## src/rtl/axi_lite_pkg.sv

```systemverilog
// Shared types and constants for the AXI4-Lite initiator: FSM state encoding,
// AXI response/burst codes and the beat-size helper.
package axi_lite_pkg;

    typedef enum logic [2:0] {
        IDLE  = 3'd0,
        WR    = 3'd1,
        WR_B  = 3'd2,
        RD_AR = 3'd3,
        RD_R  = 3'd4
    } state_e;

    localparam logic [1:0] RESP_OKAY   = 2'b00;
    localparam logic [1:0] RESP_SLVERR = 2'b10;
    localparam logic [1:0] BURST_INCR  = 2'b01;

    function automatic logic [2:0] axi_size(input int unsigned data_width);
        return 3'($clog2(data_width / 8));
    endfunction

endpackage

```

## src/rtl/axi_bus_intf.sv

```systemverilog
// AXI4 bus bundle used by the initiator; only the AXI4-Lite subset is exercised,
// burst fields are carried so the bus plugs into full-AXI fabric unchanged.
interface AXI_BUS #(
    parameter int unsigned AXI_ADDR_WIDTH = 64,
    parameter int unsigned AXI_DATA_WIDTH = 64,
    parameter int unsigned AXI_ID_WIDTH   = 10,
    parameter int unsigned AXI_USER_WIDTH = 1
);
    localparam int unsigned AXI_STRB_WIDTH = AXI_DATA_WIDTH / 8;

    logic [AXI_ID_WIDTH-1:0]   aw_id;
    logic [AXI_ADDR_WIDTH-1:0] aw_addr;
    logic [7:0]                aw_len;
    logic [2:0]                aw_size;
    logic [1:0]                aw_burst;
    logic                      aw_lock;
    logic [3:0]                aw_cache;
    logic [2:0]                aw_prot;
    logic [3:0]                aw_qos;
    logic [3:0]                aw_region;
    logic [AXI_USER_WIDTH-1:0] aw_user;
    logic                      aw_valid;
    logic                      aw_ready;

    logic [AXI_DATA_WIDTH-1:0] w_data;
    logic [AXI_STRB_WIDTH-1:0] w_strb;
    logic                      w_last;
    logic [AXI_USER_WIDTH-1:0] w_user;
    logic                      w_valid;
    logic                      w_ready;

    logic [AXI_ID_WIDTH-1:0]   b_id;
    logic [1:0]                b_resp;
    logic [AXI_USER_WIDTH-1:0] b_user;
    logic                      b_valid;
    logic                      b_ready;

    logic [AXI_ID_WIDTH-1:0]   ar_id;
    logic [AXI_ADDR_WIDTH-1:0] ar_addr;
    logic [7:0]                ar_len;
    logic [2:0]                ar_size;
    logic [1:0]                ar_burst;
    logic                      ar_lock;
    logic [3:0]                ar_cache;
    logic [2:0]                ar_prot;
    logic [3:0]                ar_qos;
    logic [3:0]                ar_region;
    logic [AXI_USER_WIDTH-1:0] ar_user;
    logic                      ar_valid;
    logic                      ar_ready;

    logic [AXI_ID_WIDTH-1:0]   r_id;
    logic [AXI_DATA_WIDTH-1:0] r_data;
    logic [1:0]                r_resp;
    logic                      r_last;
    logic [AXI_USER_WIDTH-1:0] r_user;
    logic                      r_valid;
    logic                      r_ready;

    modport Master (
        output aw_id, aw_addr, aw_len, aw_size, aw_burst, aw_lock, aw_cache, aw_prot,
               aw_qos, aw_region, aw_user, aw_valid,
        input  aw_ready,
        output w_data, w_strb, w_last, w_user, w_valid,
        input  w_ready,
        input  b_id, b_resp, b_user, b_valid,
        output b_ready,
        output ar_id, ar_addr, ar_len, ar_size, ar_burst, ar_lock, ar_cache, ar_prot,
               ar_qos, ar_region, ar_user, ar_valid,
        input  ar_ready,
        input  r_id, r_data, r_resp, r_last, r_user, r_valid,
        output r_ready
    );

    modport Slave (
        input  aw_id, aw_addr, aw_len, aw_size, aw_burst, aw_lock, aw_cache, aw_prot,
               aw_qos, aw_region, aw_user, aw_valid,
        output aw_ready,
        input  w_data, w_strb, w_last, w_user, w_valid,
        output w_ready,
        output b_id, b_resp, b_user, b_valid,
        input  b_ready,
        input  ar_id, ar_addr, ar_len, ar_size, ar_burst, ar_lock, ar_cache, ar_prot,
               ar_qos, ar_region, ar_user, ar_valid,
        output ar_ready,
        output r_id, r_data, r_resp, r_last, r_user, r_valid,
        input  r_ready
    );

endinterface

```

## src/rtl/axi_lite_master.sv

```systemverilog
// Single-outstanding req/gnt port to AXI4-Lite initiator; optional response timeout via AXI_LITE_MASTER_TIMEOUT_EN.
// Zero-wait slave: write AW/W at T+1, read AR at T+1, rvalid_o one cycle after B/R; gnt_o held low while busy.
module axi_lite_master
    import axi_lite_pkg::*;
#(
    parameter int unsigned AXI_ADDR_WIDTH = 64,
    parameter int unsigned AXI_DATA_WIDTH = 64,
    parameter int unsigned AXI_ID_WIDTH   = 10,
    parameter int unsigned AXI_ID         = 0,
    parameter int unsigned TIMEOUT_CYCLES = 1024
) (
    input  logic                          clk_i,
    input  logic                          rst_ni,
    AXI_BUS.Master                        master,
    input  logic                          req_i,
    output logic                          gnt_o,
    input  logic                          we_i,
    input  logic [AXI_ADDR_WIDTH-1:0]     addr_i,
    input  logic [AXI_DATA_WIDTH-1:0]     wdata_i,
    input  logic [AXI_DATA_WIDTH/8-1:0]   wstrb_i,
    output logic                          rvalid_o,
    output logic [AXI_DATA_WIDTH-1:0]     rdata_o,
    output logic                          err_o
);

    state_e                        state;
    logic                          aw_done;
    logic                          w_done;
    logic [AXI_ADDR_WIDTH-1:0]     addr_q;
    logic [AXI_DATA_WIDTH-1:0]     wdata_q;
    logic [AXI_DATA_WIDTH/8-1:0]   wstrb_q;
    logic                          aw_hs;
    logic                          w_hs;
    logic                          rsp_hs;
    logic                          orphan;
    logic                          expire;

    assign gnt_o  = req_i && (state == IDLE);
    assign aw_hs  = master.aw_valid && master.aw_ready;
    assign w_hs   = master.w_valid && master.w_ready;
    assign rsp_hs = ((state == WR_B) && master.b_valid) || ((state == RD_R) && master.r_valid);

    assign master.aw_id     = AXI_ID_WIDTH'(AXI_ID);
    assign master.aw_addr   = addr_q;
    assign master.aw_len    = '0;
    assign master.aw_size   = axi_size(AXI_DATA_WIDTH);
    assign master.aw_burst  = BURST_INCR;
    assign master.aw_lock   = 1'b0;
    assign master.aw_cache  = '0;
    assign master.aw_prot   = '0;
    assign master.aw_qos    = '0;
    assign master.aw_region = '0;
    assign master.aw_user   = '0;
    assign master.aw_valid  = (state == WR) && !aw_done;

    assign master.w_data    = wdata_q;
    assign master.w_strb    = wstrb_q;
    assign master.w_last    = 1'b1;
    assign master.w_user    = '0;
    assign master.w_valid   = (state == WR) && !w_done;

    assign master.b_ready   = (state == WR_B);

    assign master.ar_id     = AXI_ID_WIDTH'(AXI_ID);
    assign master.ar_addr   = addr_q;
    assign master.ar_len    = '0;
    assign master.ar_size   = axi_size(AXI_DATA_WIDTH);
    assign master.ar_burst  = BURST_INCR;
    assign master.ar_lock   = 1'b0;
    assign master.ar_cache  = '0;
    assign master.ar_prot   = '0;
    assign master.ar_qos    = '0;
    assign master.ar_region = '0;
    assign master.ar_user   = '0;
    assign master.ar_valid  = (state == RD_AR);

    assign master.r_ready   = (state == RD_R);

`ifdef AXI_LITE_MASTER_TIMEOUT_EN
    localparam int unsigned CNT_W = $clog2(TIMEOUT_CYCLES) + 1;
    logic [CNT_W-1:0] tmo_cnt;

    // A response landing in the expiry cycle takes priority over the timeout.
    assign expire = (state != IDLE) && !orphan && !rsp_hs &&
                    (tmo_cnt == CNT_W'(TIMEOUT_CYCLES - 1));

    always_ff @(posedge clk_i or negedge rst_ni) begin
        if (!rst_ni) begin
            tmo_cnt <= '0;
            orphan  <= 1'b0;
        end else if (state == IDLE) begin
            orphan  <= 1'b0;
            tmo_cnt <= gnt_o ? CNT_W'(1) : '0;
        end else begin
            if (!orphan) tmo_cnt <= tmo_cnt + CNT_W'(1);
            if (expire)  orphan  <= 1'b1;
        end
    end
`else
    assign orphan = 1'b0;
    assign expire = 1'b0;
`endif

    always_ff @(posedge clk_i or negedge rst_ni) begin
        if (!rst_ni) begin
            state    <= IDLE;
            aw_done  <= 1'b0;
            w_done   <= 1'b0;
            addr_q   <= '0;
            wdata_q  <= '0;
            wstrb_q  <= '0;
            rvalid_o <= 1'b0;
            rdata_o  <= '0;
            err_o    <= 1'b0;
        end else begin
            rvalid_o <= 1'b0;
            if (expire) begin
                rvalid_o <= 1'b1;
                rdata_o  <= '0;
                err_o    <= 1'b1;
            end
            case (state)
                IDLE: if (req_i) begin
                    addr_q  <= addr_i;
                    wdata_q <= wdata_i;
                    wstrb_q <= wstrb_i;
                    aw_done <= 1'b0;
                    w_done  <= 1'b0;
                    state   <= we_i ? WR : RD_AR;
                end
                WR: begin
                    aw_done <= aw_done | aw_hs;
                    w_done  <= w_done | w_hs;
                    if ((aw_done | aw_hs) && (w_done | w_hs)) state <= WR_B;
                end
                WR_B: if (master.b_valid) begin
                    state <= IDLE;
                    // After a timeout the late response is drained without a second pulse.
                    if (!orphan) begin
                        rvalid_o <= 1'b1;
                        rdata_o  <= '0;
                        err_o    <= master.b_resp[1];
                    end
                end
                RD_AR: if (master.ar_ready) state <= RD_R;
                RD_R: if (master.r_valid) begin
                    state <= IDLE;
                    if (!orphan) begin
                        rvalid_o <= 1'b1;
                        rdata_o  <= master.r_data;
                        err_o    <= master.r_resp[1];
                    end
                end
                default: state <= IDLE;
            endcase
        end
    end

endmodule

```

## src/flat_wrapper.sv

```systemverilog
// flat-port wrapper written by rule: the top's interface ports become plain ports
module axi_lite_master_flat import axi_lite_pkg::*;
#(
    parameter int unsigned AXI_ADDR_WIDTH = 64,
    parameter int unsigned AXI_DATA_WIDTH = 64,
    parameter int unsigned AXI_ID_WIDTH   = 10,
    parameter int unsigned AXI_ID         = 0,
    parameter int unsigned TIMEOUT_CYCLES = 1024
)
  (clk_i, rst_ni, req_i, gnt_o, we_i, addr_i, wdata_i, wstrb_i, rvalid_o, rdata_o, err_o, master_aw_id, master_aw_addr, master_aw_len, master_aw_size, master_aw_burst, master_aw_lock, master_aw_cache, master_aw_prot, master_aw_qos, master_aw_region, master_aw_user, master_aw_valid, master_aw_ready, master_w_data, master_w_strb, master_w_last, master_w_user, master_w_valid, master_w_ready, master_b_id, master_b_resp, master_b_user, master_b_valid, master_b_ready, master_ar_id, master_ar_addr, master_ar_len, master_ar_size, master_ar_burst, master_ar_lock, master_ar_cache, master_ar_prot, master_ar_qos, master_ar_region, master_ar_user, master_ar_valid, master_ar_ready, master_r_id, master_r_data, master_r_resp, master_r_last, master_r_user, master_r_valid, master_r_ready);
  AXI_BUS #(.AXI_ADDR_WIDTH(AXI_ADDR_WIDTH), .AXI_DATA_WIDTH(AXI_DATA_WIDTH), .AXI_ID_WIDTH(AXI_ID_WIDTH), .AXI_USER_WIDTH(1)) master_i ();
  input  logic clk_i;
  input  logic rst_ni;
  input  logic req_i;
  output logic gnt_o;
  input  logic we_i;
  input  logic [AXI_ADDR_WIDTH-1:0] addr_i;
  input  logic [AXI_DATA_WIDTH-1:0] wdata_i;
  input  logic [AXI_DATA_WIDTH/8-1:0] wstrb_i;
  output logic rvalid_o;
  output logic [AXI_DATA_WIDTH-1:0] rdata_o;
  output logic err_o;
  output wire logic [$bits(master_i.aw_id)-1:0] master_aw_id;
  output wire logic [$bits(master_i.aw_addr)-1:0] master_aw_addr;
  output wire logic [$bits(master_i.aw_len)-1:0] master_aw_len;
  output wire logic [$bits(master_i.aw_size)-1:0] master_aw_size;
  output wire logic [$bits(master_i.aw_burst)-1:0] master_aw_burst;
  output wire logic [$bits(master_i.aw_lock)-1:0] master_aw_lock;
  output wire logic [$bits(master_i.aw_cache)-1:0] master_aw_cache;
  output wire logic [$bits(master_i.aw_prot)-1:0] master_aw_prot;
  output wire logic [$bits(master_i.aw_qos)-1:0] master_aw_qos;
  output wire logic [$bits(master_i.aw_region)-1:0] master_aw_region;
  output wire logic [$bits(master_i.aw_user)-1:0] master_aw_user;
  output wire logic [$bits(master_i.aw_valid)-1:0] master_aw_valid;
  input wire logic [$bits(master_i.aw_ready)-1:0] master_aw_ready;
  output wire logic [$bits(master_i.w_data)-1:0] master_w_data;
  output wire logic [$bits(master_i.w_strb)-1:0] master_w_strb;
  output wire logic [$bits(master_i.w_last)-1:0] master_w_last;
  output wire logic [$bits(master_i.w_user)-1:0] master_w_user;
  output wire logic [$bits(master_i.w_valid)-1:0] master_w_valid;
  input wire logic [$bits(master_i.w_ready)-1:0] master_w_ready;
  input wire logic [$bits(master_i.b_id)-1:0] master_b_id;
  input wire logic [$bits(master_i.b_resp)-1:0] master_b_resp;
  input wire logic [$bits(master_i.b_user)-1:0] master_b_user;
  input wire logic [$bits(master_i.b_valid)-1:0] master_b_valid;
  output wire logic [$bits(master_i.b_ready)-1:0] master_b_ready;
  output wire logic [$bits(master_i.ar_id)-1:0] master_ar_id;
  output wire logic [$bits(master_i.ar_addr)-1:0] master_ar_addr;
  output wire logic [$bits(master_i.ar_len)-1:0] master_ar_len;
  output wire logic [$bits(master_i.ar_size)-1:0] master_ar_size;
  output wire logic [$bits(master_i.ar_burst)-1:0] master_ar_burst;
  output wire logic [$bits(master_i.ar_lock)-1:0] master_ar_lock;
  output wire logic [$bits(master_i.ar_cache)-1:0] master_ar_cache;
  output wire logic [$bits(master_i.ar_prot)-1:0] master_ar_prot;
  output wire logic [$bits(master_i.ar_qos)-1:0] master_ar_qos;
  output wire logic [$bits(master_i.ar_region)-1:0] master_ar_region;
  output wire logic [$bits(master_i.ar_user)-1:0] master_ar_user;
  output wire logic [$bits(master_i.ar_valid)-1:0] master_ar_valid;
  input wire logic [$bits(master_i.ar_ready)-1:0] master_ar_ready;
  input wire logic [$bits(master_i.r_id)-1:0] master_r_id;
  input wire logic [$bits(master_i.r_data)-1:0] master_r_data;
  input wire logic [$bits(master_i.r_resp)-1:0] master_r_resp;
  input wire logic [$bits(master_i.r_last)-1:0] master_r_last;
  input wire logic [$bits(master_i.r_user)-1:0] master_r_user;
  input wire logic [$bits(master_i.r_valid)-1:0] master_r_valid;
  output wire logic [$bits(master_i.r_ready)-1:0] master_r_ready;
  assign master_aw_id = master_i.aw_id;
  assign master_aw_addr = master_i.aw_addr;
  assign master_aw_len = master_i.aw_len;
  assign master_aw_size = master_i.aw_size;
  assign master_aw_burst = master_i.aw_burst;
  assign master_aw_lock = master_i.aw_lock;
  assign master_aw_cache = master_i.aw_cache;
  assign master_aw_prot = master_i.aw_prot;
  assign master_aw_qos = master_i.aw_qos;
  assign master_aw_region = master_i.aw_region;
  assign master_aw_user = master_i.aw_user;
  assign master_aw_valid = master_i.aw_valid;
  assign master_i.aw_ready = master_aw_ready;
  assign master_w_data = master_i.w_data;
  assign master_w_strb = master_i.w_strb;
  assign master_w_last = master_i.w_last;
  assign master_w_user = master_i.w_user;
  assign master_w_valid = master_i.w_valid;
  assign master_i.w_ready = master_w_ready;
  assign master_i.b_id = master_b_id;
  assign master_i.b_resp = master_b_resp;
  assign master_i.b_user = master_b_user;
  assign master_i.b_valid = master_b_valid;
  assign master_b_ready = master_i.b_ready;
  assign master_ar_id = master_i.ar_id;
  assign master_ar_addr = master_i.ar_addr;
  assign master_ar_len = master_i.ar_len;
  assign master_ar_size = master_i.ar_size;
  assign master_ar_burst = master_i.ar_burst;
  assign master_ar_lock = master_i.ar_lock;
  assign master_ar_cache = master_i.ar_cache;
  assign master_ar_prot = master_i.ar_prot;
  assign master_ar_qos = master_i.ar_qos;
  assign master_ar_region = master_i.ar_region;
  assign master_ar_user = master_i.ar_user;
  assign master_ar_valid = master_i.ar_valid;
  assign master_i.ar_ready = master_ar_ready;
  assign master_i.r_id = master_r_id;
  assign master_i.r_data = master_r_data;
  assign master_i.r_resp = master_r_resp;
  assign master_i.r_last = master_r_last;
  assign master_i.r_user = master_r_user;
  assign master_i.r_valid = master_r_valid;
  assign master_r_ready = master_i.r_ready;
  axi_lite_master #(.AXI_ADDR_WIDTH(AXI_ADDR_WIDTH), .AXI_DATA_WIDTH(AXI_DATA_WIDTH), .AXI_ID_WIDTH(AXI_ID_WIDTH), .AXI_ID(AXI_ID), .TIMEOUT_CYCLES(TIMEOUT_CYCLES)) u_core (.clk_i(clk_i), .rst_ni(rst_ni), .master(master_i), .req_i(req_i), .gnt_o(gnt_o), .we_i(we_i), .addr_i(addr_i), .wdata_i(wdata_i), .wstrb_i(wstrb_i), .rvalid_o(rvalid_o), .rdata_o(rdata_o), .err_o(err_o));
endmodule
```

## config.mk

```make
export PLATFORM = asap7
export DESIGN_NAME = axi_lite_master_flat
export DESIGN_NICKNAME = d
export VERILOG_FILES = /design/src/rtl/axi_lite_pkg.sv /design/src/rtl/axi_bus_intf.sv /design/src/rtl/axi_lite_master.sv /design/src/flat_wrapper.sv
export SDC_FILE = /design/constraint.sdc
export NUM_CORES = 1
export LEC_CHECK = 0
export ABC_AREA = 1
export BUFFER_PORTS_ARGS = -buffer_cell BUFx2_ASAP7_75t_R
export CAP_MARGIN = 20
export CORE_MARGIN = 1
export CORE_UTILIZATION = 35
export CORNER = BC
export DETAILED_ROUTE_END_ITERATION = 12
export SLEW_MARGIN = 20
export SYNTH_ARGS = -nofsm -noshare
export SYNTH_HDL_FRONTEND = slang
export SYNTH_SLANG_ARGS = --single-unit
```

## constraint.sdc

```tcl
# times in ps, capacitances in fF
create_clock -name clk_i -period 520 [get_ports clk_i]
set_clock_uncertainty 15 [all_clocks]
set_input_delay 52 -clock clk_i [delete_from_list [all_inputs] [get_ports clk_i]]
set_output_delay 52 -clock clk_i [all_outputs]
set_load 2 [all_outputs]
```

==> impl_metrics.csv, run 1 <==
group,metric,value,unit
floorplan,core-area,412,um2
final_layout,syn2layout_area_growth,54.1,%
global_routing,grt_remaining_overflow,0,
final_layout,postLayoutCellArea,224,um2
final_layout,final_layout_size_suffix_gt1_share,47.1,%
drt,ant_nets,0,
sta,period_needed,339,ps
sta,final-hold-violation-count,0,
yosys,yosys_warnings,1,
yosys,ys_ff_latch,207,
sta,setup_viol,0,
worst_setup_path,start_kind,"register",
sta,drv_slew,0,
place,place_area,183,um2
pwr,ir_drop,0.00540,V
place,io_buffers,482,
sta,max_freq,2.95,GHz
yosys,ys_top_cells_by_area,"DFFASRHQNx1 (54%), BUFx2 (9.0%), INVx1 (8.4%)",
drt,wl_m3,2050,um
global_routing,grt_max_degree,138,
clock_tree,cts_max_path_buffers,3,
clock_tree,clk_latency,73,ps
yosys,synthFlopType,"DFFASRHQNx1",
worst_setup_path,critPathRequiredTime,560,ps
clock_tree,clock-root-buffer,"BUFx4",
worst_setup_path,worstSetupPathType,"register to register",
drt,route.m4.wl,647,um
clock_tree,cts_buffers,26,
sta,rsz0062_at_grt,"false",
place,dp_hpwl,2930,um
yosys,synth_cell_type_count,22,
clock_tree,clkSinkCount,207,
clock_tree,h-tree-depth,1,
drt,dr.pass1.iters,4,
yosys,avgSynthCellArea,0.135,um2
worst_setup_path,critPathCaptureType,"register",
drt,wl_per_cell,1.89,um
sta,tns,0,ps
drt,avgViaCountPerCell,5.88,
yosys,async_reset_ff_share,100,%
yosys,syn_inst,1081,
pwr,powerDensity,15200,nW/um2
clock_tree,post-cts-setup-buffer-count,0,
drt,wl,4400,um
global_routing,grt_pass1_vias,12700,
clock_tree,clk_pin_slew,12,ps
global_routing,grt_pass1_wl,6670,um
worst_setup_path,cp.arrival,380,ps
sta,tightest_slew,299,ps
worst_setup_path,crit_fanout,67,
run,drv_cap,0,
clock_tree,cts_tree,"built",
drt,wl_m2,1390,um
yosys,yosysTopAreaCellShare,53.9,%
drt,vias,13700,
pwr,finalPower,3.41,mW
place,dp_cells,1800,
sta,finalCritPeriodShare,65.2,%
floorplan,die_width,22.4,um
floorplan,chipHeight,22.4,um
floorplan,die-area,502,um2
global_routing,grt.total_usage,10.2,%
run_status,status,"completed",
drt,drc_errors,0,
final_layout,antenna_cells,0,
hold_path,hold_path.class,"input port to asynchronous set/reset pin",
final_layout,fin_cells,2326,
sta,slew_headroom,6.51,%
final_layout,nets,2394,
drt,drt_iter0_markers,262,
sta,worst_hold_slack,7.79,ps
floorplan,placementRows,75,
place,gp_congestion,0.554,
pwr,p_leak,99.9,nW
yosys,yosysSeqAreaShare,53.9,%
floorplan,ios,590,
yosys,synth_top_area_cell,"DFFASRHQNx1",
floorplan,start_util,35.3,%
clock_tree,cts_resized,0,
yosys,syn_area,146,um2
final timing paths:
path	start	end	slack, ps	cells past startpoint
max	u_core.state[0]	u_core.rdata_o[14]	181	6
min	rst_ni	u_core.master.ar_addr[29]	8	3
max reg2reg	u_core.state[0]	u_core.rdata_o[14]	181	6
min reg2reg	u_core.rdata_o[21]	u_core.rdata_o[21]	22	1
max in group asynchronous	rst_ni	u_core.err_o	350	4
min in group clk_i	addr_i[45]	u_core.master.ar_addr[45]	8	5
what timing repair did:
| action | 4_1_cts | 5_1_grt |
|---|---|---|
| endpoints found under the hold margin | 265 | 54 |
| hold buffers | 371 | 109 |
| endpoints found under the setup margin | 0 | 0 |
layer usage:
| layer | track usage [%] | share of wire [%] |
|---|---|---|
| M4 | 5.04 | 15 |
| M7 | 0 | 0 |
| M3 | 19.5 | 47 |
| M6 | 0 | 0 |
| M5 | 4.68 | 7.2 |
| M2 | 21.0 | 32 |
final cells by class:
cell class | instances | area [um2]
inverters | 280 | 12.3
clock buffers | 45 | 6.71
repair buffers | 970 | 71.2
tie cells | 289 | 12.6
fillers | 2075 | 188
flip-flops and latches | 207 | 78.5
well taps | 150 | 4.37
multi-input cells | 384 | 38.6
clock inverters | 1 | 0.102
kinds of logic after synthesis:
logic type | count (synthesis) | synth area share (%)
AO/OA/AOI/OAI | 214 | 15.6
buffers and inverters | 488 | 19.6
flip-flops | 207 | 53.9
other | 2 | 0.0601
AND/OR/NAND/NOR | 170 | 10.9
critical path, stage by stage, from the launching register on:
cell and delay (ps):
DFFASRHQNx1 74, NAND2x2 28, NOR2x2 17, NAND2x2 68, OAI21x1 23, BUFx6f 42, OAI22x1 20
Yosys cell counts (2+ instances only):
library cell,number
DFFASRHQNx1,207
NAND2x1,8
BUFx3,12
AOI21x1,5
NAND3x1,4
NOR3x1,4
OAI21x1,6
AO21x1,138
INVx1,278
BUFx6f,4
NOR2x1,12
NAND2x2,3
BUFx2,179
BUFx4f,13
NOR2x2,2
INVx2,2
OAI22x1,64
AND3x1,136
through the flow:
stage	util (%)	worst slack (ps)
floorplan	-	322
global placement	44.3	185
detailed placement	44.3	188
CTS	52.5	191
global route	54.4	164
finish	54.4	181
state kept, by name, summed over array words and instances (netlist names):
register / count
u_core.rvalid_o: 1
u_core.err_o: 1
u_core.state: 3
u_core.master.ar_addr: 64
u_core.master.w_data: 64
u_core.w_done: 1
u_core.master.w_strb: 8
u_core.rdata_o: 64
u_core.aw_done: 1
power by group:
group	switching [mW]	internal (mW)
clock network	0.221	0.323
registers	0.159	0.997
logic	0.951	0.762
total	1.33	2.08
cell usage in the layout, fill, tap and decap left out:
master,Yosys,final
AND2x4,1,1
AND3x1,136,136
AO21x1,138,138
AOI21x1,5,5
BUFx12,0,3
BUFx2,179,972
BUFx3,12,2
BUFx4,0,4
BUFx6f,4,6
BUFx8,0,28
DFFASRHQNx1,207,207
INVx1,278,278
INVx2,2,2
INVx5,0,1
NAND2x1,8,8
NAND2x2,3,3
NAND3x1,4,4
NOR2x1,12,12
NOR2x2,2,2
NOR3x1,4,4
OA21x2,1,1
OAI21x1,6,6
OAI22x1,64,64
TIEHIx1,1,214
TIELOx1,1,75
Power figures use the tool's default switching activity.
==> inputs of run 2 (changes only) <==
--- a/config.mk
+++ b/config.mk
@@ -12,6 +12,7 @@
 export CORE_UTILIZATION = 35
 export CORNER = BC
 export DETAILED_ROUTE_END_ITERATION = 12
+export PLACE_DENSITY = 0.67
 export SLEW_MARGIN = 20
 export SYNTH_ARGS = -nofsm -noshare
 export SYNTH_HDL_FRONTEND = slang
==> constraint.sdc (replaced) <==
# times in ps, capacitances in fF
create_clock -name clk_i -period 280 [get_ports clk_i]
set_clock_uncertainty 15 [all_clocks]
set_input_delay 28 -clock clk_i [delete_from_list [all_inputs] [get_ports clk_i]]
set_output_delay 28 -clock clk_i [all_outputs]
set_load 2 [all_outputs]
==> impl_metrics.csv, run 2 (synthesized netlist as in run 1, its figures left out) <==
group,metric,value,unit
run_status,status,"complete, but fails checks",
run_status,violations,"hold timing",
global_routing,grt_pass1_wl,6870,um
clock_tree,h-tree-depth,1,
sta,setup_viol,0,
floorplan,placementRows,75,
sta,fin_ws,8.89,ps
place,place_ws,22.9,ps
hold_path,hp-start,"master_r_valid",
drt,wl_m2,1490,um
place,io_buffers,482,
worst_setup_path,crit_fanout,31,
floorplan,ios,590,
clock_tree,clkSinkCount,207,
clock_tree,cts_buffers,25,
drt,dr.pass1.iters,4,
pwr,internal_power,4.53,mW
worst_setup_path,critPathCaptureType,"register",
final_layout,final_layout_size_suffix_gt1_share,54.6,%
drt,drt_iter0_markers,327,
clock_tree,clk_pin_slew,13,ps
worst_setup_path,critPathRequiredTime,331,ps
sta,drv_slew,0,
pwr,p_leak,120,nW
floorplan,die-area,502,um2
pwr,ir_drop,0.0110,V
pwr,swShare,38.0,%
drt,drc_errors,0,
pwr,combPwrFrac,57.8,%
drt,top_layer,"M7",
global_routing,grt_max_degree,138,
pwr,switchingPower,2.78,mW
clock_tree,cts_tree,"built",
global_routing,grt.total_usage,10.5,%
sta,period_needed,271,ps
drt,vias,15700,
place,dp_hpwl,3010,um
drt,ant_nets,0,
worst_setup_path,reg2reg_depth,8,
worst_setup_path,worstSetupPathType,"register to register",
drt,route.m4.wl,816,um
drt,wl_per_cell,1.96,um
floorplan,start_util,35.3,%
worst_setup_path,r2r_setup_slack,9,ps
global_routing,grt_pass1_vias,13200,
clock_tree,clock-root-buffer,"BUFx4",
pwr,seq_power_share,29.3,%
place,gp_congestion,0.560,
final_layout,n_fill_cell,1734,
sta,tightest_slew,176,ps
final_layout,syn2layout_area_growth,72.6,%
drt,avgViaCountPerCell,5.86,
sta,rsz0062_at_grt,"false",
run,drv_cap,0,
worst_setup_path,r2r-start,"u_core.state[1]",
worst_setup_path,rr_endpoint,"u_core.master.ar_addr[11]",
floorplan,core-area,412,um2
drt,wl,5260,um
final_layout,final_cell_mix,"BUFx2 (1311), INVx1 (278), TIEHIx1 (214)",
pwr,powerDensity,29100,nW/um2
clock_tree,cts_max_path_buffers,3,
worst_setup_path,cp.arrival,323,ps
floorplan,die_width,22.4,um
final_layout,multi_input_area,38.6,um2
hold_path,min_path_cells,4,
sta,tns,0,ps
final_layout,nets,2757,
global_routing,grt_remaining_overflow,0,
pwr,power_frac_clock,12.9,%
sta,max_freq,3.69,GHz
final_layout,register_area,78.5,um2
drt,wl_m3,2630,um
final_layout,antenna_cells,0,
clock_tree,clk_latency,73,ps
sta,finalCritPeriodShare,96.8,%
hold_path,hold_end,"u_core.state[2]",
worst_setup_path,start_kind,"register",
sta,slew_headroom,45.1,%
hold_path,hold_path.class,"input port to register",
floorplan,chipHeight,22.4,um
sta,final-hold-violation-count,21,
final_layout,final_common_cell,"BUFx2",
sta,worst_hold_slack,-30.9,ps
[run 2: cell count changes in the layout (fill, tap and decap cells not counted), moves of 2 or more]
cell | before | now
BUFx12 | 3 | 1
BUFx2 | 972 | 1311
BUFx3 | 2 | 19
BUFx6f | 6 | 8
BUFx8 | 28 | 30
[run 2: worst max path at each step]
stage	startpoint	to	slack, ps
after detailed placement	u_core.state[1]	u_core.master.w_data[29]	23
final	u_core.state[1]	u_core.master.ar_addr[11]	9
after global routing	u_core.state[1]	u_core.rdata_o[38]	3
after CTS	u_core.state[1]	u_core.master.w_data[44]	9
after floorplan	u_core.state[0]	u_core.master.w_data[10]	82
after global placement	u_core.state[1]	u_core.master.w_data[44]	24
[run 2: what timing repair did]
item	in CTS	in global routing
setup buffers	0	5
hold endpoints to repair	254	176
setup endpoints to repair	0	84
hold buffers	372	449
gates resized for setup	0	0
[run 2: metrics by stage]
stage / area (um2) / std cells / power (mW) / hold slack (ps) / util [%]
after global placement: 184 / 1815 / 5.20 / 22.1 / 44.7
final: 251 / 2685 / 7.31 / -30.9 / 61.0
after floorplan: 158 / 1368 / 4.32 / -3.90 / -
after global routing: 251 / 2685 / 7.54 / -34.7 / 61.0
after detailed placement: 184 / 1815 / 5.22 / 22.4 / 44.7
after CTS: 218 / 2228 / 6.55 / -42.3 / 52.8
[run 2: power groups by stage]
stage,Sequential [mW],Combinational (mW),Clock [mW]
floorplan,2.11,2.21,0
global placement,2.14,3.05,0
detailed placement,2.16,3.06,0
CTS,2.13,3.47,0.947
global route,2.17,4.39,0.985
finish,2.14,4.22,0.942
[run 2: per-layer routing]
| metal | vias up | track usage (%) |
|---|---|---|
| M1 | 5778 | - |
| M2 | 8032 | 20.9 |
| M3 | 1543 | 21.1 |
| M4 | 388 | 5.68 |
| M5 | 2 | 4.31 |
| M6 | 2 | 0 |
| M7 | - | 0 |
[run 2: worst max-delay path: stages (launching register included)]
cell	delay (ps)
DFFASRHQNx1	61
NAND2x2	21
NOR2x2	14
BUFx24	24
BUFx16f	26
AND3x1	25
BUFx2	14
AO21x1	16
BUFx2	14
[run 2: final cells by class]
| type | count | area share [%] |
|---|---|---|
| tap | 150 | 1.74 |
| sequential | 207 | 31.2 |
| multi-input combinational | 384 | 15.4 |
| clock buffer | 41 | 2.42 |
| timing repair buffer | 1334 | 39.4 |
| inverter | 280 | 4.88 |
| tie | 289 | 5.03 |
==> inputs of run 3 (changes only) <==
--- a/config.mk
+++ b/config.mk
@@ -9,10 +9,11 @@
 export BUFFER_PORTS_ARGS = -buffer_cell BUFx2_ASAP7_75t_R
 export CAP_MARGIN = 20
 export CORE_MARGIN = 1
-export CORE_UTILIZATION = 35
+export CORE_UTILIZATION = 43
 export CORNER = BC
 export DETAILED_ROUTE_END_ITERATION = 12
-export PLACE_DENSITY = 0.67
+export MAX_ROUTING_LAYER = M5
+export PLACE_DENSITY = 0.79
 export SLEW_MARGIN = 20
 export SYNTH_ARGS = -nofsm -noshare
 export SYNTH_HDL_FRONTEND = slang
==> impl_metrics.csv, run 3 (synthesized netlist as in run 1, its figures left out) <==
group,metric,value,unit
worst_setup_path,r2r-start,"u_core.state[0]",
clock_tree,h-tree-depth,1,
pwr,finalPower,7.44,mW
drt,ant_nets,0,
clock_tree,clk_latency,71,ps
sta,max_freq,3.49,GHz
global_routing,grt_max_degree,139,
global_routing,grt_pass1_vias,13400,
floorplan,core-area,332,um2
final_layout,final_cell_mix,"BUFx2 (1308), INVx1 (278), TIEHIx1 (214)",
clock_tree,clkSinkCount,207,
hold_path,hold_end,"u_core.master.ar_addr[38]",
hold_path,hold_path.class,"input port to register",
sta,setup_viol,4,
final_layout,antenna_cells,0,
sta,fin_ws,-6.38,ps
pwr,switchingPower,2.93,mW
sta,tightest_slew,231,ps
sta,slew_headroom,27.9,%
final_layout,register_area,78.5,um2
global_routing,grt_remaining_overflow,0,
final_layout,multi_input_area,38.6,um2
pwr,swShare,39.3,%
hold_path,min_path_cells,6,
pwr,seq_power_share,29.4,%
clock_tree,clock-root-buffer,"BUFx4",
floorplan,chipHeight,20.4,um
worst_setup_path,rr_endpoint,"u_core.master.ar_addr[23]",
worst_setup_path,cpPeakStageDelay,58,ps
place,io_buffers,482,
worst_setup_path,reg2reg_depth,8,
worst_setup_path,critical_path.cell_chain,"INVx2 -> NOR2x2 -> BUFx24 -> BUFx16f -> AND3x1 -> BUFx2 -> AO21x1 -> BUFx2",
drt,drc_errors,0,
drt,avgViaCountPerCell,6.39,
drt,wl,6320,um
pwr,combPwrFrac,57.2,%
run_status,violations,"hold timing, setup timing",
pwr,ir_drop,0.00844,V
sta,finalCritPeriodShare,102,%
pwr,powerDensity,29500,nW/um2
final_layout,nets,2757,
run_status,status,"complete, but fails checks",
sta,drv_slew,0,
pwr,internal_power,4.51,mW
place,dp_hpwl,2930,um
drt,drt_iter0_markers,480,
final_layout,n_fill_cell,1064,
worst_setup_path,start_kind,"register",
worst_setup_path,crit_fanout,54,
clock_tree,cts_buffers,25,
clock_tree,cts_tree,"built",
global_routing,grt_pass1_wl,7260,um
floorplan,die-area,416,um2
floorplan,placementRows,67,
run,drv_cap,0,
worst_setup_path,critPathRequiredTime,322,ps
clock_tree,cts_max_path_buffers,3,
hold_path,hp-start,"addr_i[38]",
drt,vias,17100,
sta,worst_hold_slack,-0.662,ps
worst_setup_path,worstSetupPathType,"register to register",
place,gp_congestion,0.631,
final_layout,final_layout_size_suffix_gt1_share,54.6,%
worst_setup_path,critPathCaptureType,"register",
final_layout,final_common_cell,"BUFx2",
worst_setup_path,crit_top_cell,"BUFx2",
worst_setup_path,slowest_stage,"DFFASRHQNx1",
sta,period_needed,286,ps
floorplan,ios,590,
floorplan,start_util,43.8,%
drt,wl_per_cell,2.37,um
clock_tree,clk_pin_slew,12,ps
global_routing,grt.total_usage,17.9,%
worst_setup_path,r2r_setup_slack,-6,ps
drt,dr.pass1.iters,4,
sta,final-hold-violation-count,5,
clock_tree,cts_resized,0,
pwr,power_frac_clock,13.4,%
final_layout,syn2layout_area_growth,72.9,%
worst_setup_path,cp.arrival,329,ps
floorplan,die_width,20.4,um
pwr,p_leak,121,nW
## run 3: changes by cell type in the layout (fill, tap and decap cells not counted)
cell     before   now
BUFx3        19    23
BUFx2      1311  1308
BUFx6f        8     6
BUFx16f       1     2
BUFx24        1     2
BUFx8        30    31
INVx5         0     1
## run 3: metrics by stage
step | utilization [%] | TNS [ps] | std cells | setup slack (ps) | instance area, um2
after floorplan | - | 0 | 1368 | 82.1 | 158
after global routing | 75.8 | -0.246 | 2672 | -0.246 | 252
final | 75.8 | -13.8 | 2672 | -6.38 | 252
after global placement | 55.4 | 0 | 1796 | 35.2 | 184
after detailed placement | 55.4 | 0 | 1796 | 33.3 | 184
after CTS | 65.5 | 0 | 2212 | 8.71 | 218
## run 3: worst max-delay path by stage
stage,from,endpoint,slack (ps),depth (start not counted)
2_1_floorplan,u_core.state[0],u_core.master.w_data[10],82,8
3_3_place_gp,u_core.state[1],u_core.master.w_strb[4],35,6
3_5_place_dp,u_core.state[1],u_core.master.w_data[18],33,6
4_1_cts,u_core.state[1],gnt_o,9,4
5_1_grt,u_core.state[0],u_core.master.ar_addr[23],-0.2,8
6_report,u_core.state[0],u_core.master.ar_addr[23],-6,8
## run 3: final cells by class
type / count / share of cell area, %
Tap cell: 134 / 1.55
Timing Repair Buffer: 1334 / 39.5
Inverter: 280 / 4.88
Multi-Input combinational cell: 384 / 15.3
Clock inverter: 1 / 0.0405
Sequential cell: 207 / 31.2
Tie cell: 289 / 5.02
Clock buffer: 43 / 2.56
## run 3: critical path, delay by kind of cell (launching register included)
kind,cells,cell delay [ps]
flops,1,58
simple gates,2,46
buf+inv,5,90
compound gates,1,11
## run 3: what timing repair did
| item | CTS | global route |
|---|---|---|
| setup buffers | 0 | 11 |
| hold buffers | 372 | 446 |
| endpoints found under the hold margin | 257 | 219 |
| setup endpoints to repair | 0 | 84 |
## run 3: power by group through the flow
stage / Clock, mW / Combinational (mW) / Sequential [mW]
2_1_floorplan: 0 / 2.21 / 2.11
3_3_place_gp: 0 / 3.02 / 2.14
3_5_place_dp: 0 / 3.04 / 2.16
4_1_cts: 0.981 / 3.44 / 2.13
5_1_grt: 1.03 / 4.37 / 2.20
6_report: 0.999 / 4.25 / 2.19
## run 3: per-layer routing
metal | vias to the layer above | share of wire [%] | track usage, % | wire length [um]
M4 | 526 | 18 | 6.02 | 1110
M7 | - | 0 | - | 0
M1 | 5781 | - | - | -
M5 | 0 | 8.8 | 6.12 | 558
M6 | 0 | 0 | - | 0
M3 | 2269 | 50 | 28.8 | 3180
M2 | 8494 | 23 | 26.4 | 1470
